--- src/rtl/rtc_pkg.sv ---
// Shared definitions for the rtc load/adjust controller: register map,
// CTRL/STATUS bit positions, command FSM encoding and field widths.
package rtc_pkg;

  localparam int NS_W  = 38;
  localparam int SEC_W = 48;
  localparam int PER_W = 40;

  localparam int unsigned A_CTRL      = 'h00;
  localparam int unsigned A_STATUS    = 'h04;
  localparam int unsigned A_PERIOD_HI = 'h08;
  localparam int unsigned A_PERIOD_LO = 'h0C;
  localparam int unsigned A_ADJ_HI    = 'h10;
  localparam int unsigned A_ADJ_LO    = 'h14;
  localparam int unsigned A_ADJ_CNT   = 'h18;
  localparam int unsigned A_SEC_HI    = 'h20;
  localparam int unsigned A_SEC_LO    = 'h24;
  localparam int unsigned A_NS        = 'h28;
  localparam int unsigned A_NS_FRAC   = 'h2C;

  localparam int CTRL_GET    = 0;
  localparam int CTRL_TIME   = 1;
  localparam int CTRL_PERIOD = 2;
  localparam int CTRL_ADJ    = 3;

  localparam int ST_ADJ_DONE = 0;
  localparam int ST_BUSY     = 1;
  localparam int ST_PPS      = 2;

  // State value k+1 services CTRL bit k, so a state value doubles as the
  // index of the first command bit still to be considered after it.
  typedef enum logic [2:0] {
    S_IDLE   = 3'd0,
    S_GET    = 3'd1,
    S_TIME   = 3'd2,
    S_PERIOD = 3'd3,
    S_ADJ    = 3'd4
  } state_e;

  function automatic state_e next_cmd_state(input logic [3:0] pend, input logic [2:0] from);
    logic [3:0] m;
    state_e     s;
    m = pend & (4'hF << from);
    if      (m[CTRL_GET])    s = S_GET;
    else if (m[CTRL_TIME])   s = S_TIME;
    else if (m[CTRL_PERIOD]) s = S_PERIOD;
    else if (m[CTRL_ADJ])    s = S_ADJ;
    else                     s = S_IDLE;
    return s;
  endfunction

endpackage

--- src/rtl/rtc_ctrl_fsm.sv ---
// Command sequencer: walks GET -> TIME -> PERIOD -> ADJ one state per cycle,
// skipping commands that were not requested, and decodes one strobe per state.
module rtc_ctrl_fsm
  import rtc_pkg::*;
(
  input  logic       clk,
  input  logic       rst_n,
  input  logic       i_cmd_wr,
  input  logic [3:0] i_cmd,
  output logic       o_busy,
  output logic       o_snap_en,
  output logic       o_time_ld,
  output logic       o_period_ld,
  output logic       o_adj_ld
);

  state_e     r_state;
  state_e     w_state_nxt;
  logic [3:0] r_pend;
  logic [3:0] w_pend_nxt;

  // NOTE: state registers use non-blocking assignments so every flop samples
  // its next value from the same pre-edge snapshot of the logic.
  always_ff @(posedge clk or negedge rst_n) begin
    if (!rst_n) begin
      r_state <= S_IDLE;
      r_pend  <= '0;
    end else begin
      r_state <= w_state_nxt;
      r_pend  <= w_pend_nxt;
    end
  end

  // NOTE: every output of this block gets a default first, so no path through
  // the case leaves a signal unassigned and no latch is inferred.
  always_comb begin
    w_state_nxt = r_state;
    w_pend_nxt  = r_pend;
    o_snap_en   = 1'b0;
    o_time_ld   = 1'b0;
    o_period_ld = 1'b0;
    o_adj_ld    = 1'b0;

    if (r_state == S_IDLE) begin
      if (i_cmd_wr && (|i_cmd)) begin
        w_pend_nxt  = i_cmd;
        w_state_nxt = next_cmd_state(i_cmd, 3'd0);
      end
    end else begin
      w_state_nxt = next_cmd_state(r_pend, r_state);
      if (w_state_nxt == S_IDLE) w_pend_nxt = '0;
    end

    case (r_state)
      S_GET:    o_snap_en   = 1'b1;
      S_TIME:   o_time_ld   = 1'b1;
      S_PERIOD: o_period_ld = 1'b1;
      S_ADJ:    o_adj_ld    = 1'b1;
      default:  ;
    endcase
  end

  assign o_busy = (r_state != S_IDLE);

endmodule

--- src/rtl/rtc_ctrl.sv ---
// Host register file and initiator for the rtc load/adjust interface.
// Optional PPS interrupt enabled by defining RTC_CTRL_PPS_IRQ_EN.
module rtc_ctrl
  import rtc_pkg::*;
#(
  parameter int          ADDR_W     = 8,
  parameter logic [39:0] PERIOD_RST = 40'h0A00000000
) (
  input  logic              clk,
  input  logic              rst_n,
  input  logic              wr_in,
  input  logic              rd_in,
  input  logic [ADDR_W-1:0] addr_in,
  input  logic [31:0]       data_in,
  output logic [31:0]       data_out,
  output logic              rd_ack,
  output logic              time_ld,
  output logic [37:0]       time_reg_ns_in,
  output logic [47:0]       time_reg_sec_in,
  output logic              period_ld,
  output logic [39:0]       period_in,
  output logic              adj_ld,
  output logic [31:0]       adj_ld_data,
  output logic [39:0]       period_adj,
  input  logic              adj_ld_done,
  input  logic [37:0]       time_reg_ns,
  input  logic [47:0]       time_reg_sec,
  input  logic              time_one_pps,
  output logic              irq
);

  logic [PER_W-1:0] r_period;
  logic [PER_W-1:0] r_adj;
  logic [31:0]      r_adj_cnt;
  logic [SEC_W-1:0] r_tod_sec;
  logic [NS_W-1:0]  r_tod_ns;
  logic [SEC_W-1:0] r_snap_sec;
  logic [NS_W-1:0]  r_snap_ns;
  logic [31:0]      r_data_out;
  logic             r_rd_ack;
  logic [31:0]      w_rd_data;
  logic             w_busy;
  logic             w_snap_en;
  logic             w_wr_ok;
  logic             w_cmd_wr;
  logic             w_pps_flag;

  // Staging only moves while idle, which keeps strobe data stable.
  assign w_wr_ok  = wr_in & ~w_busy;
  assign w_cmd_wr = w_wr_ok && (addr_in == ADDR_W'(A_CTRL));

  rtc_ctrl_fsm u_fsm (
    .clk         (clk),
    .rst_n       (rst_n),
    .i_cmd_wr    (w_cmd_wr),
    .i_cmd       (data_in[3:0]),
    .o_busy      (w_busy),
    .o_snap_en   (w_snap_en),
    .o_time_ld   (time_ld),
    .o_period_ld (period_ld),
    .o_adj_ld    (adj_ld)
  );

  always_ff @(posedge clk or negedge rst_n) begin
    if (!rst_n) begin
      r_period  <= PERIOD_RST;
      r_adj     <= '0;
      r_adj_cnt <= 32'hFFFF_FFFF;
      r_tod_sec <= '0;
      r_tod_ns  <= '0;
    end else if (w_wr_ok) begin
      case (addr_in)
        ADDR_W'(A_PERIOD_HI): r_period[39:32]  <= data_in[7:0];
        ADDR_W'(A_PERIOD_LO): r_period[31:0]   <= data_in;
        ADDR_W'(A_ADJ_HI):    r_adj[39:32]     <= data_in[7:0];
        ADDR_W'(A_ADJ_LO):    r_adj[31:0]      <= data_in;
        ADDR_W'(A_ADJ_CNT):   r_adj_cnt        <= data_in;
        ADDR_W'(A_SEC_HI):    r_tod_sec[47:32] <= data_in[15:0];
        ADDR_W'(A_SEC_LO):    r_tod_sec[31:0]  <= data_in;
        ADDR_W'(A_NS):        r_tod_ns[37:8]   <= data_in[29:0];
        ADDR_W'(A_NS_FRAC):   r_tod_ns[7:0]    <= data_in[7:0];
        default: ;
      endcase
    end
  end

  // Both halves are captured on the same edge, so seconds and ns always agree.
  always_ff @(posedge clk or negedge rst_n) begin
    if (!rst_n) begin
      r_snap_sec <= '0;
      r_snap_ns  <= '0;
    end else if (w_snap_en) begin
      r_snap_sec <= time_reg_sec;
      r_snap_ns  <= time_reg_ns;
    end
  end

`ifdef RTC_CTRL_PPS_IRQ_EN
  logic r_pps_flag;

  // Set has priority over the W1C clear so a pulse is never lost.
  always_ff @(posedge clk or negedge rst_n) begin
    if (!rst_n)
      r_pps_flag <= 1'b0;
    else if (time_one_pps)
      r_pps_flag <= 1'b1;
    else if (wr_in && (addr_in == ADDR_W'(A_STATUS)) && data_in[ST_PPS])
      r_pps_flag <= 1'b0;
  end

  assign w_pps_flag = r_pps_flag;
`else
  logic w_unused_pps;
  assign w_unused_pps = time_one_pps;
  assign w_pps_flag   = 1'b0;
`endif

  always_comb begin
    w_rd_data = '0;
    case (addr_in)
      ADDR_W'(A_STATUS): begin
        w_rd_data[ST_ADJ_DONE] = adj_ld_done;
        w_rd_data[ST_BUSY]     = w_busy;
        w_rd_data[ST_PPS]      = w_pps_flag;
      end
      ADDR_W'(A_PERIOD_HI): w_rd_data[7:0]  = r_period[39:32];
      ADDR_W'(A_PERIOD_LO): w_rd_data       = r_period[31:0];
      ADDR_W'(A_ADJ_HI):    w_rd_data[7:0]  = r_adj[39:32];
      ADDR_W'(A_ADJ_LO):    w_rd_data       = r_adj[31:0];
      ADDR_W'(A_ADJ_CNT):   w_rd_data       = r_adj_cnt;
      ADDR_W'(A_SEC_HI):    w_rd_data[15:0] = r_snap_sec[47:32];
      ADDR_W'(A_SEC_LO):    w_rd_data       = r_snap_sec[31:0];
      ADDR_W'(A_NS):        w_rd_data[29:0] = r_snap_ns[37:8];
      ADDR_W'(A_NS_FRAC):   w_rd_data[7:0]  = r_snap_ns[7:0];
      default: ;
    endcase
  end

  always_ff @(posedge clk or negedge rst_n) begin
    if (!rst_n) begin
      r_rd_ack   <= 1'b0;
      r_data_out <= '0;
    end else begin
      r_rd_ack <= rd_in;
      if (rd_in) r_data_out <= w_rd_data;
    end
  end

  assign data_out        = r_data_out;
  assign rd_ack          = r_rd_ack;
  assign time_reg_ns_in  = r_tod_ns;
  assign time_reg_sec_in = r_tod_sec;
  assign period_in       = r_period;
  assign period_adj      = r_adj;
  assign adj_ld_data     = r_adj_cnt;
  assign irq             = w_pps_flag;

endmodule

--- config.mk ---
export PLATFORM = asap7
export DESIGN_NAME = rtc_ctrl
export DESIGN_NICKNAME = d
export VERILOG_FILES = /design/src/rtl/rtc_pkg.sv /design/src/rtl/rtc_ctrl_fsm.sv /design/src/rtl/rtc_ctrl.sv
export SDC_FILE = /design/constraint.sdc
export NUM_CORES = 1
export LEC_CHECK = 0
export ABC_CLOCK_PERIOD_IN_PS = 910
export BUFFER_PORTS_ARGS = -buffer_cell BUFx4_ASAP7_75t_R
export CORE_ASPECT_RATIO = 0.7
export CORE_MARGIN = 1
export CORE_UTILIZATION = 45
export CORNER = TC
export DETAILED_ROUTE_END_ITERATION = 7
export PLACE_DENSITY = 0.69
export SETUP_SLACK_MARGIN = 10.0
export SLEW_MARGIN = 5
export SYNTH_ARGS = -nofsm -noshare
export SYNTH_HDL_FRONTEND = slang
export SYNTH_SLANG_ARGS = --single-unit
--- constraint.sdc ---
# times in ps, capacitances in fF
create_clock -name clk -period 910 [get_ports clk]
set_input_delay 182 -clock clk [delete_from_list [all_inputs] [get_ports clk]]
set_output_delay 182 -clock clk [all_outputs]
set_load 1 [all_outputs]
# Yosys cells after proc, flatten, opt, wreduce, memory -nomap -nowiden
# Cells that the tools add are included.
dict set report word_totals {
  register_bits 324
  in_bits 132
  output_inout_bits 235
}
dict set report classes {
  eq_ne 15
  shifts 1
  muxes 23
  n_bitwise 3
  reduce_logical 18
}
# op count
set ops {}
lappend ops {{$pmux W14 S5} 1}
lappend ops {{$pmux W8 S6} 1}
lappend ops {{$pmux W5 S9} 1}
lappend ops {{$mux W3} 11}
lappend ops {{$eq A8 B6 Y1 const B} 4}
lappend ops {{$pmux W3 S10} 1}
lappend ops {{$eq A8 B5 Y1 const B} 3}
lappend ops {{$reduce_and A2 Y1} 10}
lappend ops {{$eq A8 B4 Y1 const B} 2}
lappend ops {{$mux W4} 3}
lappend ops {{$eq A8 B3 Y1 const B} 1}
lappend ops {{$logic_not A8 Y1} 1}
lappend ops {{$pmux W2 S4} 1}
lappend ops {{$eq A3 B2 Y1 const B} 2}
lappend ops {{$logic_not A3 Y1} 2}
lappend ops {{$and A4 B4 Y4} 1}
lappend ops {{$mux W1} 4}
lappend ops {{$reduce_or A4 Y1} 1}
lappend ops {{$shl A4 B3 Y4 const A} 1}
lappend ops {{$eq A3 B1 Y1 const B} 1}
lappend ops {{$eq A3 B3 Y1 const B} 1}
lappend ops {{$reduce_bool A3 Y1} 1}
lappend ops {{$logic_and A1 B1 Y1} 2}
lappend ops {{$ne A2 B2 Y1 const B} 1}
lappend ops {{3 further kinds} 3}

# Longest topological paths before layout
# Gate-level depths: netlist of run 1.
dict set report logic_depth {
  ltp_word 10
  depth_mapped 8
}

# Modules after synthesis
# From an unflattened synthesis of run 1, not the netlist that was laid out.
dict set report hier_totals {
  hier_cells 1501
  hier_area_um2 221.878
}
# mod instances cells_per_inst area_per_inst_um2 seq_area_each_um2
set modules_own_cells {}
lappend modules_own_cells {rtc_ctrl 1 1451 215.697 120.168}
lappend modules_own_cells {rtc_ctrl_fsm 1 50 6.182 2.274}

# Worst setup path after synthesis of run 1
# OpenSTA, ideal clock, no wires.
dict set report synth_path {
  kind {input port to flip-flop}
  from {input addr_in[3]}
  to {register r_data_out[0] (netlist: data_out[0])}
  setup_time_ps 28.5
  t_arrival_ps 385.7
  required_time_ps 881.5
  slack_ps 495.8
  stages 6
  cell_sequence {OR3x1 -> OR4x1 -> BUFx3 -> OA21x2 -> OA211x2 -> AOI22x1}
}
dict set report synth_via {
  elab_chain_cells 2
}
# item line
set synth_lines {}
lappend synth_lines {{from (decl)} rtc_ctrl.sv:13} ;# input logic [ADDR_W-1:0] addr_in,
lappend synth_lines {{$eq A8 B6 Y1, or another cell as far along} rtc_ctrl.sv:120} ;# case (addr_in)
lappend synth_lines {{$pmux W3 S10 (*)} rtc_ctrl.sv:120}
lappend synth_lines {{to (signal assigned)} rtc_ctrl.sv:145} ;# if (rd_in) r_data_out <= w_rd_data;
lappend synth_lines {{to (decl)} rtc_ctrl.sv:39} ;# logic [31:0] r_data_out;
# Every way passes the cells marked *; elsewhere a longest branch is shown, timed or not.
# A chain may end at the register's enable or synchronous reset.

# Worst setup path in the final report of run 1
dict set report layout_path {
  from {register u_fsm.r_state[2]}
  to {register r_adj_cnt[20] (netlist: adj_ld_data[20])}
}
dict set report layout_via {
  elab_chain_cells 4
}
# item line
set layout_lines {}
lappend layout_lines {{from (decl)} rtc_ctrl_fsm.sv:17} ;# state_e r_state;
lappend layout_lines {{from (signal assigned)} rtc_ctrl_fsm.sv:29} ;# r_state <= w_state_nxt;
lappend layout_lines {{$reduce_bool A3 Y1} rtc_ctrl_fsm.sv:63} ;# assign o_busy = (r_state != S_IDLE);
lappend layout_lines {{$not A1 Y1} rtc_ctrl.sv:49} ;# assign w_wr_ok = wr_in & ~w_busy;
lappend layout_lines {{$and A1 B1 Y1} rtc_ctrl.sv:49}
lappend layout_lines {{$reduce_and A2 Y1 (no source line)} n/a}
lappend layout_lines {{to (signal assigned)} rtc_ctrl.sv:77} ;# ADDR_W'(A_ADJ_CNT): r_adj_cnt <= data_in;
lappend layout_lines {{to (decl)} rtc_ctrl.sv:34} ;# logic [31:0] r_adj_cnt;
# No other way between the ends.

==> impl_results.md, run 1 <==
- Outcome: complete, no violations
- Worst clock skew: 9.99 ps
- # fillers: 2581
- RSZ-0062 raised after global routing: false
- Post-place setup slack: 308 ps
- Antenna-violating nets left: 0
- Placed insts: 2247
- Pins Over Slew Limit: 0
- Largest net degree at the start of global routing: 146
- Fmax: 1.94 GHz
- Number of global-route vias before repair: 14900
- Setup TNS: 0 ps
- GP Congestion: 0.586
- Slowest-stage cell, CP: OR3x1
- Power, Total: 1.15 mW
- CTS tree: built
- Worst EP arrival: 583 ps
- Worst slew margin: 0.272
- Cell Chain, Critical Path: AND3x1 -> NAND2x1 -> OR3x1 -> BUFx6f -> NAND2x1 -> OA21x2
- Cell Pwr Density: 4140 nW/um2
- Critical path class: reg -> reg
- Fraction of the cycle the final worst path needs: 0.567
- Register area share after synthesis: 0.554
- HPWL Detailed: 4.16 mm
- Worst skew pair latency: 90 ps
- First-pass GRT wire length: 8.91 mm
- Clk buf depth: 3
- TritonRoute pass-1 iters: 4
- Yosys cell types: 32
- Most common cell on crit path: NAND2x1
- Crit-path max FO: 44
- Avg WL per Cell: 2.67 um
- Worst EP required: 977 ps
- Root buffer cell: BUFx8
- Syn Inst Count: 1478
- CP peak stage delay: 119 ps
- Worst slew pin tran: 233 ps
- Clock Sinks: 323
- DIE HEIGHT: 20.5 um
- Yosys reg bits: 323
- Post-CTS Hold Buffers: 0
- Post-CTS setup buffers: 0
- Overflow after GRT: 0
- RR Startpoint: u_fsm.r_state[2]$_DFFE_PN0P_
- Setup-failing EPs final: 0
- Most frequent cells in the layout: BUFx4 (363), DFFASRHQNx1 (323), TIEHIx1 (323)
- DR iter-0 viols: 457
- IO Pins: 367
- Die ar.: 585 um2
- H-tree Lvls: 1
- Fin crit period: 516 ps
- Clock-pin slew on the worst setup and hold paths: 22 ps
- Startpoint class of the critical path: flop
- Post-route DRC: 0
- Peak supply drop: 0.00193 V
- Final hold violations: 0
- Die width: 28.5 um
- Hold Crit Class: reg -> reg
- Commonest non-fill, non-tap cell in the layout: BUFx4
- Port bufs: 364
- Post-CTS Resized: 0
- Synth Cell Area: 221 um2
- Vias: 16700
- CP endpoint kind: flop
- DR vias/cell: 7.32
- Synth warn: 1
- TritonCTS Buffers: 18
- Hold Crit Start: data_out[2]$_DFFE_PN0P_
- Total core area: 486 um2
- Crit path launch: u_fsm.r_state[2]$_DFFE_PN0P_
- Starting density of the core: 0.455
- Tot GR Track Use: 0.122
- Layout area overhead: 25.6%
- Static leakage: 230 nW
- Cell Rows: 68
- N_diodes: 0
- Post-route insts no fill: 2279
- Max-cap viol count: 0
- Total wire length: 6.08 mm
- Fraction of layout instances using a drive strength above 1: 0.279
- Final WS setup: 394 ps
- Final #Nets: 2228
- Syn Area/Cell: 0.150 um2
## critical path, delay by kind of cell (launching register included)
family	cells	cell delay, ps
compound gates	1	26
buf+inv	1	61
flops	1	80
simple gates	4	273
## sequential cells by signal (all words and copies together) (netlist names), 32 cells and up
signal	count
r_snap_sec	48
time_reg_sec_in	48
period_adj	40
period_in	40
r_snap_ns	38
time_reg_ns_in	38
adj_ld_data	32
data_out	32
## synthesized netlist by cell type, drive strengths merged
library cell | n | share of area
DFFASRHQN | 323 | 0.55
INV | 250 | 0.049
AO21 | 235 | 0.093
NOR2 | 233 | 0.094
BUF | 103 | 0.040
OA21 | 66 | 0.030
NAND2 | 58 | 0.023
OA22 | 39 | 0.026
OA33 | 37 | 0.024
AOI21 | 24 | 0.013
AND3 | 19 | 0.0075
AND4 | 18 | 0.0083
OR3 | 18 | 0.0071
OA222 | 11 | 0.0087
AOI22 | 8 | 0.0053
OR2 | 8 | 0.0032
OR4 | 7 | 0.0033
AND2 | 5 | 0.0020
OA211 | 5 | 0.0026
OR5 | 3 | 0.0016
OAI21 | 2 | 0.0011
AND5 | 1 | 0.00053
AO32 | 1 | 0.00053
AOI221 | 1 | 0.00092
NOR3 | 1 | 0.00073
TIEHI | 1 | 0.00020
TIELO | 1 | 0.00020
## per-stage QoR
stage / utilization / hold slack [ps] / instance area (um2)
2_1_floorplan: - / 55.2 / 235
3_5_place_dp: 0.556 / 57.1 / 270
3_3_place_gp: 0.556 / 57.1 / 270
6_report: 0.572 / 56.4 / 278
4_1_cts: 0.572 / 56.5 / 278
5_1_grt: 0.572 / 57.7 / 278
## logic make-up (layout without fill, tap and decap cells)
family,Yosys count,after routing,share of synthesized area
other cells,2,324,0.000396
buf+inv,353,661,0.0896
compound gates,429,429,0.205
simple gates,371,371,0.151
flops,323,323,0.554
## report_power, final
group,switching (mW),internal (mW)
combinational,0.134,0.159
sequential,0.0630,0.482
clock,0.154,0.158
total,0.351,0.799
## path summary, 6_finish.rpt
| path | to | slack (ps) | depth (start not counted) |
|---|---|---|---|
| setup / recovery | adj_ld_data[20]$_DFFE_PN1P_ | 394 | 6 |
| hold / removal | data_out[2]$_DFFE_PN0P_ | 56 | 1 |
| setup reg to reg | adj_ld_data[20]$_DFFE_PN1P_ | 394 | 6 |
| hold reg to reg | data_out[2]$_DFFE_PN0P_ | 56 | 1 |
| max in group asynchronous | adj_ld_data[23]$_DFFE_PN1P_ | 550 | 2 |
| min in group asynchronous | time_reg_ns_in[27]$_DFFE_PN0P_ | 90 | 1 |
## final cells by class
type                    count  area [um2]  share of cell area
inverters                 250        10.9              0.0394
well taps                 171        4.99              0.0180
tie cells                 324        14.2              0.0510
flip-flops and latches    323         122               0.441
clock buffers              24        6.62              0.0238
repair buffers            379        39.0               0.140
multi-input cells         800        78.7               0.284
clock inverters             8       0.802             0.00289
## routing by layer
| layer | vias up | global-route usage | routed length (um) | part of all wire |
|---|---|---|---|---|
| M1 | 5730 | - | - | - |
| M2 | 9282 | 0.302 | 2180 | 0.36 |
| M3 | 1382 | 0.226 | 2730 | 0.45 |
| M4 | 286 | 0.0472 | 906 | 0.15 |
| M5 | 0 | 0.0299 | 263 | 0.043 |
| M6 | 0 | 0 | 0 | 0 |
| M7 | - | 0 | 0 | 0 |
(Power assumes the default switching activity.)
==> run 2: changes to the inputs <==
--- a/config.mk
+++ b/config.mk
@@ -5,7 +5,7 @@
 export SDC_FILE = /design/constraint.sdc
 export NUM_CORES = 1
 export LEC_CHECK = 0
-export ABC_CLOCK_PERIOD_IN_PS = 910
+export ABC_CLOCK_PERIOD_IN_PS = 490
 export BUFFER_PORTS_ARGS = -buffer_cell BUFx4_ASAP7_75t_R
 export CORE_ASPECT_RATIO = 0.7
 export CORE_MARGIN = 1
==> constraint.sdc (replaced) <==
# times in ps, capacitances in fF
create_clock -name clk -period 490 [get_ports clk]
set_input_delay 98 -clock clk [delete_from_list [all_inputs] [get_ports clk]]
set_output_delay 98 -clock clk [all_outputs]
set_load 1 [all_outputs]
==> run 2 against run 1 <==
Net effect: fmax increased by 28%; sequential cell count is the same; non-clock buffer count is 24 higher; cell area grew 1.1%; combinational power grew 88%; global-route usage shrank 0.070 points; critical path type unchanged; clock-buffer cell count rose by 2; critical endpoint is now period_in[9]$_DFFE_PN0P_; sequential power up 85%; largest power group unchanged.
==> impl_results.md, run 2 (synthesis gave the netlist of run 1 again) <==
- Outcome: complete, no violations (unchanged)
- Antenna-violating nets left: 0 (unchanged)
- # fillers: 2545 (was 2581)
- Power, Total: 2.15 mW (was 1.15 mW)
- Cell Pwr Density: 7660 nW/um2 (was 4140 nW/um2)
- Startpoint class of the critical path: flop (unchanged)
- Hold Crit Class: in -> async (was reg -> reg)
- Cell Rows: 68 (unchanged)
- Starting density of the core: 0.455 (unchanged)
- Vias: 16700 (about the same)
- Worst slew pin tran: 233 ps (about the same)
- Fin crit period: 403 ps (was 516 ps)
- GP Congestion: 0.594 (was 0.586)
- Worst clock skew: 9.01 ps (was 9.99 ps)
- Post-CTS Hold Buffers: 0 (unchanged)
- Commonest non-fill, non-tap cell in the layout: BUFx4 (unchanged)
- CTS tree: built (unchanged)
- Worst EP arrival: 468 ps (was 583 ps)
- Worst skew pair latency: 90 ps (about the same)
- CP endpoint kind: flop (unchanged)
- Largest net degree at the start of global routing: 83 (was 146)
- Final hold violations: 0 (unchanged)
- Crit-path max FO: 50 (was 44)
- Post-CTS setup buffers: 0 (unchanged)
- Worst EP required: 555 ps (was 977 ps)
- Fraction of the cycle the final worst path needs: 0.823 (was 0.567)
- Overflow after GRT: 0 (unchanged)
- H-tree Lvls: 1 (unchanged)
- Slowest-stage cell, CP: DFFASRHQNx1 (was OR3x1)
- Tot GR Track Use: 0.121 (was 0.122)
- DIE HEIGHT: 20.5 um (unchanged)
- Avg WL per Cell: 2.62 um (was 2.67 um)
- CP peak stage delay: 79 ps (was 119 ps)
- Number of global-route vias before repair: 15000 (was 14900)
- Root buffer cell: BUFx8 (unchanged)
- HPWL Detailed: 4.36 mm (was 4.16 mm)
- Max-cap viol count: 0 (unchanged)
- Peak supply drop: 0.00393 V (was 0.00193 V)
- IO Pins: 367 (unchanged)
- Fraction of layout instances using a drive strength above 1: 0.288 (was 0.279)
- Delay-heaviest family, CP: simple AND/OR/NAND/NOR gates (unchanged)
- N_diodes: 0 (unchanged)
- Post-route DRC: 0 (unchanged)
- Layout area overhead: 27.0% (was 25.6%)
- Clk buf depth: 3 (unchanged)
- Clock Sinks: 323 (unchanged)
- Cell Chain, Critical Path: AND3x1 -> NAND2x1 -> NOR2x2 -> BUFx6f -> NOR2x1 -> AO21x1 (was AND3x1 -> NAND2x1 -> OR3x1 -> BUFx6f -> NAND2x1 -> OA21x2)
- Port bufs: 364 (unchanged)
- Most frequent cells in the layout: BUFx4 (363), DFFASRHQNx1 (323), TIEHIx1 (323) (unchanged)
- Setup TNS: 0 ps (unchanged)
- Worst slew margin: 0.272 (about the same)
- RSZ-0062 raised after global routing: false (unchanged)
- DR iter-0 viols: 456 (was 457)
- Clock-pin slew on the worst setup and hold paths: 18 ps (was 22 ps)
- Final #Nets: 2252 (was 2228)
- TritonRoute pass-1 iters: 4 (unchanged)
- Fmax: 2.48 GHz (was 1.94 GHz)
- Die width: 28.5 um (unchanged)
- Die ar.: 585 um2 (unchanged)
- TritonCTS Buffers: 18 (unchanged)
- Total wire length: 6.04 mm (was 6.08 mm)
- Total core area: 486 um2 (unchanged)
- Post-CTS Resized: 0 (unchanged)
- First-pass GRT wire length: 8.88 mm (was 8.91 mm)
- Static leakage: 237 nW (was 230 nW)
- CP bufs+invs: 1 (unchanged)
- Pins Over Slew Limit: 0 (unchanged)
- Setup-failing EPs final: 0 (unchanged)
- Critical path class: reg -> reg (unchanged)
- DR vias/cell: 7.26 (was 7.32)
run 2: cell types whose count changed in the layout (fill, tap and decap cells not counted):
cell       delta
BUFx10        -1
INVx6         -4
INVx3         -1
BUFx8         +3
CKINVDCx8     +1
INVx4         +1
INVx5         +1
BUFx3        +13
BUFx6f       +11
run 2: cell type report:
type | count | area, um2 | area share
sequential | 323 | 122 | 0.436
inverter | 250 | 10.9 | 0.0390
multi-input combinational | 800 | 78.7 | 0.280
clock buffer | 26 | 6.94 | 0.0247
tap | 171 | 4.99 | 0.0178
clock inverter | 6 | 0.773 | 0.00275
timing repair buffer | 403 | 41.7 | 0.149
tie | 324 | 14.2 | 0.0505
run 2: routing by layer:
layer | vias up | global-route usage | wire length [um]
M7 | - | 0 | 2
M6 | 2 | 0 | 0
M5 | 4 | 0.0318 | 289
M4 | 311 | 0.0546 | 904
M3 | 1427 | 0.224 | 2690
M2 | 9207 | 0.291 | 2150
M1 | 5778 | - | -
run 2: path summary, 6_finish.rpt:
path	start	endpoint	slack, ps	cells past startpoint
worst max-delay path	u_fsm.r_state[2]$_DFFE_PN0P_	period_in[9]$_DFFE_PN0P_	87	6
worst min-delay path	rst_n	period_in[20]$_DFFE_PN0P_	10	1
worst max register to register	u_fsm.r_state[2]$_DFFE_PN0P_	period_in[9]$_DFFE_PN0P_	87	6
worst min register to register	data_out[1]$_DFFE_PN0P_	data_out[1]$_DFFE_PN0P_	57	1
max in group asynchronous	rst_n	adj_ld_data[5]$_DFFE_PN1P_	291	2
min in group clk	time_reg_ns[25]	r_snap_ns[25]$_DFFE_PN0P_	35	2
run 2: per-stage QoR:
stage | cells | utilization | worst slack (ps) | hold slack, ps | instance area, um2
6_report | 2303 | 0.578 | 86.7 | 10.3 | 281
3_5_place_dp | 2271 | 0.562 | 66.1 | 57.0 | 273
4_1_cts | 2303 | 0.578 | 94.9 | 8.80 | 281
2_1_floorplan | 1800 | - | 160 | 55.2 | 235
5_1_grt | 2303 | 0.578 | 76.3 | 5.52 | 281
3_3_place_gp | 2271 | 0.562 | 67.4 | 56.9 | 273
run 2: report_power, final:
part | internal [mW] | switching, mW
registers | 0.895 | 0.119
logic | 0.304 | 0.249
clock network | 0.303 | 0.279
